### src/rtl/traffic_light_controller.sv
`timescale 1ns/1ps
// traffic_light_controller
//
// Two-road intersection controller. The main road rests on green. A side-road
// request (a single-cycle pulse from the car detector) is latched. After a
// guaranteed minimum main green, it triggers one full side-road service cycle:
// main yellow, all-red, side green, side yellow, all-red, then back to main green.
//
// Ports
//   clk        in  1  single clock, rising edge
//   rst        in  1  asynchronous, active-high reset
//   req        in  1  side-road request pulse; any cycle high counts as one request
//   main_lamp  out 3  {red, yellow, green}, exactly one bit set
//   side_lamp  out 3  {red, yellow, green}, exactly one bit set
//   pending    out 1  latched side request that has not been served yet
//   phase      out 3  state code for debug/trace (MG=0 .. AR2=5)
//
// Parameters: every dwell is in clock cycles, must be >= 1, and must be <= 2**CW.

module traffic_light_controller #(
  parameter int MIN_GREEN    = 8,
  parameter int YELLOW_T     = 3,
  parameter int ALL_RED_T    = 1,
  parameter int SIDE_GREEN_T = 5,
  parameter int CW           = 8
) (
  input  logic       clk,
  input  logic       rst,
  input  logic       req,
  output logic [2:0] main_lamp,
  output logic [2:0] side_lamp,
  output logic       pending,
  output logic [2:0] phase
);

  typedef enum logic [2:0] {
    MG  = 3'd0,
    MY  = 3'd1,
    AR1 = 3'd2,
    SG  = 3'd3,
    SY  = 3'd4,
    AR2 = 3'd5
  } state_t;

  // Terminal timer values: a timed state exits on the edge where t reaches these.
  localparam logic [CW-1:0] MG_LAST = CW'(MIN_GREEN - 1);
  localparam logic [CW-1:0] Y_LAST  = CW'(YELLOW_T - 1);
  localparam logic [CW-1:0] AR_LAST = CW'(ALL_RED_T - 1);
  localparam logic [CW-1:0] SG_LAST = CW'(SIDE_GREEN_T - 1);

  localparam logic [2:0] RED    = 3'b100;
  localparam logic [2:0] YELLOW = 3'b010;
  localparam logic [2:0] GREEN  = 3'b001;

  state_t        state;
  state_t        state_next;
  logic [CW-1:0] t;
  logic [CW-1:0] t_next;
  logic          pending_next;

  // Lamp pattern {main, side} for a state. Codes outside the six legal states
  // never reach this function, but they still decode to the main-green rest pattern.
  function automatic logic [5:0] lamp_decode(input state_t s);
    case (s)
      MG:      lamp_decode = {GREEN,  RED};
      MY:      lamp_decode = {YELLOW, RED};
      AR1:     lamp_decode = {RED,    RED};
      SG:      lamp_decode = {RED,    GREEN};
      SY:      lamp_decode = {RED,    YELLOW};
      AR2:     lamp_decode = {RED,    RED};
      default: lamp_decode = {GREEN,  RED};
    endcase
  endfunction

  // Next-state, timer and request-latch logic.
  always_comb begin
    // NOTE: every signal is given a default first so no path leaves it
    // unassigned; an unassigned path would infer a latch.
    state_next   = state;
    t_next       = t + CW'(1);
    pending_next = pending;

    case (state)
      MG: begin
        // Saturate at the minimum dwell so a long idle green never wraps the timer.
        if (t == MG_LAST) begin
          t_next = t;
          if (pending || req) begin
            state_next = MY;
            t_next     = '0;
          end
        end
      end
      MY:  if (t == Y_LAST)  begin state_next = AR1; t_next = '0; end
      AR1: if (t == AR_LAST) begin state_next = SG;  t_next = '0; end
      SG:  if (t == SG_LAST) begin state_next = SY;  t_next = '0; end
      SY:  if (t == Y_LAST)  begin state_next = AR2; t_next = '0; end
      AR2: if (t == AR_LAST) begin state_next = MG;  t_next = '0; end
      default: begin
        // Illegal codes 6/7 recover to main green.
        state_next = MG;
        t_next     = '0;
      end
    endcase

    // The SG-entry edge serves the request and wins over a coincident req.
    // A req seen during SG is ignored because that road is already being served.
    if (state == AR1 && state_next == SG) begin
      pending_next = 1'b0;
    end else if (req && state != SG) begin
      pending_next = 1'b1;
    end
  end

  // Lamps and phase are registered from the next state. They therefore always
  // match the registered state and cannot glitch or show two bits set.
  always_ff @(posedge clk or posedge rst) begin
    if (rst) begin
      state     <= MG;
      t         <= '0;
      pending   <= 1'b0;
      main_lamp <= GREEN;
      side_lamp <= RED;
      phase     <= 3'd0;
    end else begin
      // NOTE: non-blocking assignments so that every register samples the
      // values from before the edge, whatever order the statements run in.
      state                  <= state_next;
      t                      <= t_next;
      pending                <= pending_next;
      {main_lamp, side_lamp} <= lamp_decode(state_next);
      phase                  <= state_next;
    end
  end

endmodule

### config.mk
export PLATFORM = asap7
export DESIGN_NAME = traffic_light_controller
export DESIGN_NICKNAME = d
export VERILOG_FILES = /design/src/rtl/traffic_light_controller.sv
export SDC_FILE = /design/constraint.sdc
export NUM_CORES = 1
export LEC_CHECK = 0
export ABC_AREA = 1
export BUFFER_PORTS_ARGS = -buffer_cell BUFx4_ASAP7_75t_R
export CORE_UTILIZATION = 25
export CORNER = BC
export DETAILED_ROUTE_END_ITERATION = 7
export MAX_ROUTING_LAYER = M5
export PLACE_DENSITY = 0.38
export SLEW_MARGIN = 0
export SYNTH_ARGS = -nofsm -noshare
export SYNTH_HDL_FRONTEND = slang
export SYNTH_SLANG_ARGS = --single-unit
### constraint.sdc
# times in ps, capacitances in fF
create_clock -name clk -period 300 [get_ports clk]
set_clock_uncertainty 15 [all_clocks]
set_input_delay 15 -clock clk [delete_from_list [all_inputs] [get_ports clk]]
set_output_delay 15 -clock clk [all_outputs]
set_load 5 [all_outputs]
## Word level (Yosys, flattened, before mapping)

Index checks and enable logic that the tools add are counted.

| word-level totals | value |
|---|---|
| flip-flop bits (word level) | 18 |
| output and inout bits | 10 |
| logic and storage cells | 47 |
| bits of input ports | 3 |

| cells by class | value |
|---|---|
| add/sub/neg operators | 1 |
| reductions and logical operators | 9 |
| equal/unequal tests | 15 |
| muxes and demuxes | 17 |

Operator list:

| kind | count |
|---|---|
| two-way mux 8 bit | 5 |
| case mux 8 bit (4 select lines) | 1 |
| case mux 6 bit (4 select lines) | 1 |
| two-way mux 3 bit | 7 |
| case mux 3 bit (6 select lines) | 1 |
| equality test 8 x 3 -> 1 bit, second input constant | 2 |
| equality test 3 x 2 -> 1 bit, second input constant | 4 |
| equality test 3 bit, second input constant | 4 |
| adder 8 x 1 -> 8 bit, second input constant | 1 |
| equality test 8 x 2 -> 1 bit, second input constant | 1 |
| zero test 8 bit | 1 |
| equality test 3 x 1 -> 1 bit, second input constant | 2 |
| OR reduction 2 bit | 3 |
| zero test 3 bit | 1 |
| inequality test 3 x 2 -> 1 bit, second input constant | 1 |
| inequality test 3 bit, second input constant | 1 |
| logical AND 1 bit | 2 |
| two-way mux 1 bit | 2 |
| nonzero test 2 bit | 1 |
| logical OR 1 bit | 1 |

## Depth between registers and ports, before layout

Gate-level depths: netlist (run 1).

| logic depth | value |
|---|---|
| depth after elaboration | 7 |
| depth in mapped cells | 10 |
| depth with buffers taken out | 10 |

## Worst setup path before layout (run 1)

No wires, ideal clock.

| timing | value |
|---|---|
| kind | flip-flop to flip-flop |
| start | reg t[0] |
| end | reg t[3] |
| stages on the path, launching flop included | 9 |
| buffers on the path | 0 |
| setup slack | 98.5 ps |
| data arrival time | 171.4 ps |
| setup time | 15.1 ps |
| period minus slack after synthesis | 201.5 ps |
| required time | 269.9 ps |
| cell sequence | DFFASRHQNx1 NAND2x2 NOR2x1 NAND2x1 OAI21x1 NAND2x1 NOR2x1 AND2x4 AOI21x1 |

| on the way | value |
|---|---|
| cells in the longest elaborated chain, start to end | 3 |

Ends and longest elaborated chain:

| what | line | text |
|---|---|---|
| start, declared | 57 | `logic [CW-1:0] t;` |
| start signal, assigned | 129 | `t <= t_next;` |
| adder 8 x 1 -> 8 bit (tied with other cells) | 80 | `t_next = t + CW'(1);` |
| two-way mux 8 bit, on equally long branches | - |  |
| case mux 8 bit (4 select lines) | 83 | `case (state)` |

Parallel ways exist; a longest one is shown, timed or not.
A chain may end at the register's enable or synchronous reset.

## Final worst setup path (run 1)

| timing | value |
|---|---|
| start | reg t[5] |
| end | reg t[2] |

| on the way | value |
|---|---|
| cells in the longest elaborated chain, start to end | 3 |

Ends and longest elaborated chain:

| what | line | text |
|---|---|---|
| equality test 8 x 3 -> 1 bit (tied with other cells) | 86 | `if (t == MG_LAST) begin` |
| two-way mux 8 bit, on equally long branches | - |  |
| case mux 8 bit (4 select lines) | 83 |  |

Parallel ways exist; a longest one is shown, timed or not.

==> out/results.tsv, run 1 <==
metric	value	unit
Max clock buf depth	2	
number of max-slew violations in the final report	0	
DP Wirelength	243	µm
M3 routed WL	143	µm
register area share after synthesis	0.388	
fmax	4710	MHz
synth warn	1	
gpl congestion	0.530	
die height	10.4	µm
# diodes	0	
number of max-capacitance violations reported	0	
status	completed	
Tcrit/Tclk final	0.707	
Port Buf Inserts	12	
detail-routed via count per cell	4.74	
Cells after Synth	131	
Synth top area share	0.388	
Worst Setup SP	t[5]	
worst-path cell chain	NAND2x2 -> NOR2x2 -> NAND2x1 -> OAI21x1 -> NAND2x1 -> NOR2x1 -> AND2x4 -> OAI21x1	
worst slew pin tran	119	ps
pre-CTS WS	91.4	ps
global route overflow	0	
IO Count	13	
Iteration-0 DRC Markers	5	
worst-skew pair later-pin latency	34	ps
CTS buffer count	3	
Remaining DRCs	0	
DIE WIDTH	10.4	µm
CP peak stage delay	58	ps
Total GRT Usage	0.0470	
Synth Cell Area	17.6	µm²
Routed Antenna Nets	0	
clock root buffer	BUFx2	
worst reg2reg path depth	8	
worst reg2reg setup slack	88	ps
largest net degree at the start of global routing	19	
PwrDens	5670	nW/µm²
Std-Cell Rows	30	
Slowest-stage cell, CP	DFFASRHQNx1	
FF-to-FF End	t[2]	
Fin. Hold Viols	0	
final net count	170	
routed vias	1071	
LEAKAGE	12.8	nW
Setup crit start kind	register	
hold depth	4	
drt pass-1 iters	3	
first-pass GRT wire length	494	µm
worst vdd ir	0.00178	V
area grow syn2layout	24.2	%
critical path arrival	221	ps
post-synth cell types	25	
Hold WC Path Type	input pin to register	
vias in the first global route	1084	
top post-synthesis cells by area	DFFASRHQNx1, NAND2x1, NOR2x1, NAND2x2, NOR2x2	
routed length per instance	1.27	µm
FF+latch count, synth	18	
post-CTS setup buffer count	0	
setup violators final	0	
crit-path max FO	6	
Hold Path Sink	pending	
H-tree depth	1	
highest routed layer	M5	
die area	108	µm²
worst endpoint required time	308	ps
Setup TNS	0	ps
Synth area leader	DFFASRHQNx1	
Slew HR	0.629	
M4 wire len	12	µm
Crit Path Category	register to register	
clock sinks	18	
mean post-synth cell area	0.134	µm²
share of layout cells above drive strength 1	0.325	
core footprint	67.4	µm²
Min Clock Period, post-route	212	ps
Critical Path End Type	register	
hold_sp	req	
starting density of the core	0.261	
routed length on M2	120	µm
Reg-to-Reg Start	t[5]	
RSZ-0062 raised after global routing	false	
CTS tree	done	
Detailed Route WL	288	µm
Worst Slack Setup Final	87.8	ps
Clock transition at path regs	24	ps
## power breakdown
| part | internal (mW) | switching, mW |
|---|---|---|
| clock | 0.0286 | 0.0298 |
| sequential | 0.0597 | 0.0000000000000000221 |
| combinational | 0.00131 | 0.00445 |
| total | 0.0896 | 0.0343 |
## per-layer routing
metal,track usage,up-vias
M6,-,0
M7,-,-
M4,0.0123,12
M5,0.0139,0
M3,0.0722,24
M2,0.0774,598
M1,-,437
## logic make-up (layout without fill, tap and decap cells)
logic type / Yosys count / after routing / share of synthesized area
AO/OA/AOI/OAI: 15 / 15 / 0.0920
XOR/XNOR: 4 / 4 / 0.0365
buffers and inverters: 31 / 49 / 0.0878
flip-flops: 18 / 18 / 0.388
other: 1 / 18 / 0.00249
AND/OR/NAND/NOR: 62 / 62 / 0.394
## cell type report
cell class	instances	area [µm²]
inverter	31	1.55
tap	60	1.75
clock buffer	4	0.394
timing repair buffer	14	1.37
fill	331	45.5
tie	18	0.787
sequential	18	6.82
multi-input combinational	81	9.19
## synth_stat cells (all sizes together)
master / number
INV: 31
AND2: 3
AOI21: 3
OR2: 1
NAND2: 27
XOR2: 2
XNOR2: 2
NAND3: 2
AND4: 1
NOR2: 21
NOR3: 1
AND3: 6
TIEHI: 1
DFFASRHQN: 18
OA21: 3
AO21: 3
OAI21: 6
## what timing repair did
item	in CTS	in global routing
resized for setup	0	0
hold endpoints to repair	17	0
endpoints found under the setup margin	0	0
hold buffers	2	0
## worst max-delay path, delay by kind of cell, from the launching register on
kind | cells | cell delay (ps)
simple gates | 6 | 102
flops | 1 | 58
compound gates | 2 | 23
## worst max path at each step
stage | to | slack, ps
finish | t[2] | 88
global route | t[7] | 81
CTS | side_lamp[1] | 89
detailed placement | t[7] | 91
global placement | t[7] | 93
floorplan | t[3] | 98
## state kept, by name, indices dropped and copies added (netlist names)
register and flops:
main_lamp 3, state 3, side_lamp 3, pending 1, t 8
## placed cells by master (no fill, tap or decap)
master,count
BUFx8,1
INVx3,1
XNOR2x2,2
INVx2,5
OA21x2,3
BUFx4,12
NAND2x1,19
DFFASRHQNx1,18
INVx4,2
AND2x4,1
AO21x1,3
AOI21x1,3
AND3x4,1
NAND3x2,1
AND4x1,1
XOR2x2,2
NOR2x2,7
AND2x2,2
OAI21x1,6
NAND2x2,8
TIEHIx1,18
INVx1,23
OR2x6,1
NAND3x1,1
NOR3x1,1
BUFx2,5
AND3x1,5
NOR2x1,14
## per-stage QoR
stage / utilization / std cells / total power [mW] / hold WS, ps / cell area, µm²
6_report: 0.324 / 226 / 0.124 / 5.95 / 21.9
5_1_grt: 0.324 / 226 / 0.128 / 5.18 / 21.9
4_1_cts: 0.324 / 226 / 0.126 / 4.81 / 21.9
3_5_place_dp: 0.316 / 220 / 0.0670 / 32.7 / 21.3
3_3_place_gp: 0.316 / 220 / 0.0669 / 33.8 / 21.3
2_1_floorplan: - / 148 / 0.0655 / 10.9 / 18.3
No activity file was read; power rests on OpenSTA's default activity.
==> run 2, diff against run 1 <==
PLACE_DENSITY = 0.4   (was 0.38)
clock period = 180 ps   (was 300 ps; I/O delays follow)
==> out/results.tsv, run 2 (synthesized netlist as in run 1, its figures left out) <==
metric	value	unit	change
area grow syn2layout	42.9	%	was 24.2%
number of max-capacitance violations reported	0		unchanged
worst vdd ir	0.00185	V	was 0.00178 V
core footprint	67.4	µm²	unchanged
CP Capture Point	t[3]		was t[2]
Detailed Route WL	310	µm	was 288 µm
PwrDens	7180	nW/µm²	was 5670 nW/µm²
share of layout cells above drive strength 1	0.470		was 0.325
die area	108	µm²	unchanged
pre-CTS WS	-24.8	ps	was 91.4 ps
Hold Slack	7.11	ps	was 5.95 ps
commonest non-fill, non-tap cell in the layout	BUFx3		was INVx1
global route overflow	0		unchanged
detail-routed via count per cell	4.65		was 4.74
clock root buffer	BUFx2		unchanged
Iteration-0 DRC Markers	9		was 5
# diodes	0		unchanged
Setup TNS	-205	ps	was 0 ps
Total GRT Usage	0.0500		was 0.0470
crit-path max FO	5		was 6
final net count	207		was 170
failing checks	setup timing		
total power	0.180	mW	was 0.124 mW
worst endpoint required time	187	ps	was 308 ps
number of max-slew violations in the final report	0		unchanged
CP peak stage delay	60	ps	was 58 ps
sum of buffers and inverters on the critical path	0		unchanged
Fin. Hold Viols	0		unchanged
IO Count	13		unchanged
max FFs per register	8		unchanged
worst reg2reg setup slack	-22	ps	was 88 ps
FF-to-FF End	t[3]		was t[2]
Crit path depth	8		unchanged
Setup crit start kind	register		unchanged
Crit Path Category	register to register		unchanged
RSZ-0062 raised after global routing	true		was false
DIE WIDTH	10.4	µm	unchanged
status	complete, but fails checks		was completed
Remaining DRCs	0		unchanged
die height	10.4	µm	unchanged
Max clock buf depth	2		unchanged
commonest cells after routing, fill and taps aside	BUFx3, NAND2x1, INVx1		was INVx1, NAND2x1, DFFASRHQNx1, TIEHIx1, NOR2x1
Hold WC Path Type	input pin to register		unchanged
worst reg2reg path depth	8		unchanged
worst-skew pair later-pin latency	33	ps	was 34 ps
M3 routed WL	148	µm	was 143 µm
largest register by flop count	t		unchanged
routed length per instance	1.18	µm	was 1.27 µm
Min Clock Period, post-route	202	ps	was 212 ps
clock sinks	18		unchanged
M4 wire len	11	µm	was 12 µm
DP Wirelength	257	µm	was 243 µm
Clock transition at path regs	22	ps	was 24 ps
Slowest-stage cell, CP	DFFASRHQNx1		unchanged
LEAKAGE	17.9	nW	was 12.8 nW
first-pass GRT wire length	532	µm	was 494 µm
fmax	4940	MHz	was 4710 MHz
worst slew pin tran	42.6	ps	was 119 ps
Critical Path End Type	register		unchanged
critical path arrival	210	ps	was 221 ps
worst-path cell chain	NAND2x2 -> NOR2x1 -> NAND2x1 -> OAI21x1 -> NAND2x1 -> NOR2x1 -> AND2x4 -> AOI21x1		was NAND2x2 -> NOR2x2 -> NAND2x1 -> OAI21x1 -> NAND2x1 -> NOR2x1 -> AND2x4 -> OAI21x1
drt pass-1 iters	2		was 3
CTS tree	done		unchanged
Worst Setup SP	t[1]		was t[5]
final core utilization	0.373		was 0.324
crit-path leading delay family	simple AND/OR/NAND/NOR gates		unchanged
setup violators final	14		was 0
Worst Slack Setup Final	-22.4	ps	was 87.8 ps
Routed Antenna Nets	0		unchanged
routed vias	1217		was 1,071
Port Buf Inserts	12		unchanged
largest net degree at the start of global routing	12		was 19
gpl congestion	0.527		was 0.530
Std-Cell Rows	30		unchanged
starting density of the core	0.261		unchanged
CTS buffer count	3		unchanged
Reg-to-Reg Start	t[1]		was t[5]
routed length on M2	142	µm	was 120 µm
Tcrit/Tclk final	1.12		was 0.707
H-tree depth	1		unchanged
highest routed layer	M5		unchanged
Slew HR	0.867		was 0.629
vias in the first global route	1217		was 1,084
[run 2: changes by cell type in the layout (fill, tap and decap cells not counted), sizes merged]
cell | before | now
BUF | 18 | 54
[run 2: cell type report]
cell class / count / area (µm²)
tie cells: 18 / 0.787
fillers: 359 / 42.2
well taps: 60 / 1.75
multi-input cells: 81 / 9.24
repair buffers: 51 / 4.71
inverters: 31 / 1.62
flip-flops and latches: 18 / 6.82
clock buffers: 3 / 0.219
[run 2: power breakdown]
| part | switching [mW] | internal [mW] |
|---|---|---|
| sequential | 0.0000000000000000405 | 0.0995 |
| clock | 0.0455 | 0.0229 |
| combinational | 0.00808 | 0.00455 |
[run 2: worst min path at each step]
stage,slack (ps),cells past startpoint,start,endpoint
after floorplan,5,1,rst,main_lamp[1]
after global placement,10,2,rst,main_lamp[1]
after detailed placement,10,2,rst,main_lamp[1]
after CTS,6,6,req,t[2]
after global routing,8,6,req,t[2]
final,7,6,req,t[2]
[run 2: metal layers]
layer	GRT usage	vias to the layer above
M3	0.0736	31
M2	0.0928	669
M5	0.0128	0
M4	0.00744	7
M7	-	-
M1	-	510
M6	-	0
[run 2: timing repair]
item | CTS | global route
hold buffers | 7 | 0
hold endpoints to repair | 11 | 0
pin swaps | 11 | 6
setup endpoints to repair | 14 | 16
setup buffers | 2 | 1
resized for setup | 3 | 1
[run 2: worst reg2reg max path, stage by stage (launching register included)]
cell and delay [ps]:
DFFASRHQNx1 60, NAND2x2 17, NOR2x1 15, NAND2x1 18, OAI21x1 13, NAND2x1 11, NOR2x1 11, AND2x4 22
AOI21x1 11
[run 2: metrics by stage]
| step | instances | cell area (µm²) |
|---|---|---|
| 6_report | 262 | 25.2 |
| 5_1_grt | 262 | 25.2 |
| 4_1_cts | 261 | 25.0 |
| 3_5_place_dp | 249 | 24.1 |
| 3_3_place_gp | 249 | 24.1 |
| 2_1_floorplan | 148 | 18.4 |
==> run 3, diff against run 2 <==
GPL_TIMING_DRIVEN = 0   (was unset)
==> out/results.tsv, run 3 (synthesized netlist as in run 1, its figures left out) <==
metric	value	unit	change
IO Count	13		unchanged
number of max-slew violations in the final report	0		unchanged
status	complete, but fails checks		unchanged
Total GRT Usage	0.0484		was 0.0500
die area	108	µm²	unchanged
CP most frequent cell	AOI21x1		
Crit Path Category	register to register		unchanged
critical path arrival	210	ps	about the same
global route overflow	0		unchanged
PwrDens	8650	nW/µm²	was 7180 nW/µm²
vias in the first global route	1182		was 1,217
Tcrit/Tclk final	1.12		about the same
final core utilization	0.356		was 0.373
routed vias	1119		was 1,217
largest net degree at the start of global routing	19		was 12
pre-CTS WS	-30.3	ps	was -24.8 ps
core footprint	67.4	µm²	unchanged
starting density of the core	0.261		unchanged
detail-routed via count per cell	4.60		was 4.65
drt pass-1 iters	2		unchanged
area grow syn2layout	36.3	%	was 42.9%
Port Buf Inserts	12		unchanged
Worst Slack Setup Final	-22.4	ps	about the same
setup violators final	13		was 14
Slowest-stage cell, CP	DFFASRHQNx1		unchanged
failing checks	setup timing		unchanged
worst-skew pair later-pin latency	34	ps	was 33 ps
Iteration-0 DRC Markers	11		was 9
Setup crit start kind	register		unchanged
CP peak stage delay	60	ps	about the same
DIE WIDTH	10.4	µm	unchanged
Routed Antenna Nets	0		unchanged
Std-Cell Rows	30		unchanged
clock root buffer	BUFx2		unchanged
Slew HR	0.630		was 0.867
Finished Layout Cells	243		was 262
Min Clock Period, post-route	202	ps	about the same
max FFs per register	8		unchanged
crit-path leading delay family	simple AND/OR/NAND/NOR gates		unchanged
largest register by flop count	t		unchanged
Fin. Hold Viols	0		unchanged
number of max-capacitance violations reported	0		unchanged
Placed Cells incl. Taps	220		was 249
commonest cells after routing, fill and taps aside	INVx1, NAND2x1, DFFASRHQNx1, TIEHIx1, BUFx4		was BUFx3, NAND2x1, INVx1
Setup TNS	-207	ps	was -205 ps
DP Wirelength	230	µm	was 257 µm
H-tree depth	1		unchanged
share of layout cells above drive strength 1	0.437		was 0.470
routed length per instance	1.23	µm	was 1.18 µm
fmax	4940	MHz	about the same
worst slew pin tran	118	ps	was 42.6 ps
Clock transition at path regs	25	ps	was 22 ps
RSZ-0062 raised after global routing	true		unchanged
clock sinks	18		unchanged
commonest non-fill, non-tap cell in the layout	INVx1		was BUFx3
# diodes	0		unchanged
Remaining DRCs	0		unchanged
Detailed Route WL	299	µm	was 310 µm
worst vdd ir	0.00190	V	was 0.00185 V
Critical Path End Type	register		unchanged
die height	10.4	µm	unchanged
Hold WC Path Type	input pin to asynchronous set/reset pin		was input pin to register
crit-path max FO	5		unchanged
Max clock buf depth	2		unchanged
CTS tree	done		unchanged
sum of buffers and inverters on the critical path	1		was 0
CTS buffer count	3		unchanged
worst endpoint required time	188	ps	was 187 ps
gpl congestion	0.516		was 0.527
final net count	187		was 207
LEAKAGE	16.1	nW	was 17.9 nW
worst-path cell chain	NAND2x2 -> NOR2x2 -> AOI21x1 -> INVx1 -> NAND2x1 -> NOR2x1 -> AND2x4 -> AOI21x1		was NAND2x2 -> NOR2x1 -> NAND2x1 -> OAI21x1 -> NAND2x1 -> NOR2x1 -> AND2x4 -> AOI21x1
first-pass GRT wire length	517	µm	was 532 µm
## run 3: changes by cell type in the layout (fill, tap and decap cells not counted), moves of 2 or more
cell    previous run  this run
BUFx3             29        11
NOR2x2             8        11
NOR2x1            13        10
BUFx2             10         6
BUFx6f             3         5
## run 3: path summary, 6_finish.rpt
path	start	end	slack (ps)	cells past startpoint
setup / recovery	t[1]	t[3]	-22	8
hold / removal	rst	side_lamp[0]	1	3
setup reg to reg	t[1]	t[3]	-22	8
hold reg to reg	t[3]	t[3]	44	2
max in group asynchronous	rst	main_lamp[0]	104	3
min in group clk	req	t[2]	5	6
## run 3: layout make-up
cell class / count / area, µm²
clock buffers: 4 / 0.394
fillers: 339 / 43.4
inverters: 31 / 1.62
multi-input cells: 81 / 9.48
flip-flops and latches: 18 / 6.82
well taps: 60 / 1.75
tie cells: 18 / 0.787
repair buffers: 31 / 3.13
## run 3: power by group
part           leakage, nW  internal [mW]         switching [mW]
Sequential            2.01         0.0996  0.0000000000000000371
Combinational         13.8        0.00255                0.00751
Clock                0.283         0.0476                 0.0502
Total                 16.1          0.150                 0.0577
## run 3: what timing repair did
item,CTS,global route
setup buffers,14,2
hold buffers,3,0
resized for setup,7,2
hold endpoints to repair,20,0
pin swaps,15,4
endpoints found under the setup margin,13,14
## run 3: worst reg2reg max path: stages, from the launching register on
cell         delay, ps
DFFASRHQNx1         60
NAND2x2             23
NOR2x2              12
AOI21x1             16
INVx1               10
NAND2x1             11
NOR2x1              12
AND2x4              22
AOI21x1             12
## run 3: per-stage QoR
step           cell area (µm²)  hold slack, ps  total power, mW
2_1_floorplan             18.4            4.88            0.109
3_3_place_gp              21.3            25.5            0.112
3_5_place_dp              21.3            25.9            0.112
4_1_cts                   23.7            3.52            0.210
5_1_grt                   24.0            4.63            0.214
6_report                  24.0            1.31            0.207
## run 3: metal layers
layer  routed length, µm  track usage
M7                     0            -
M6                     0            -
M5                     7       0.0135
M4                     8      0.00930
M3                   147       0.0741
M2                   135       0.0838
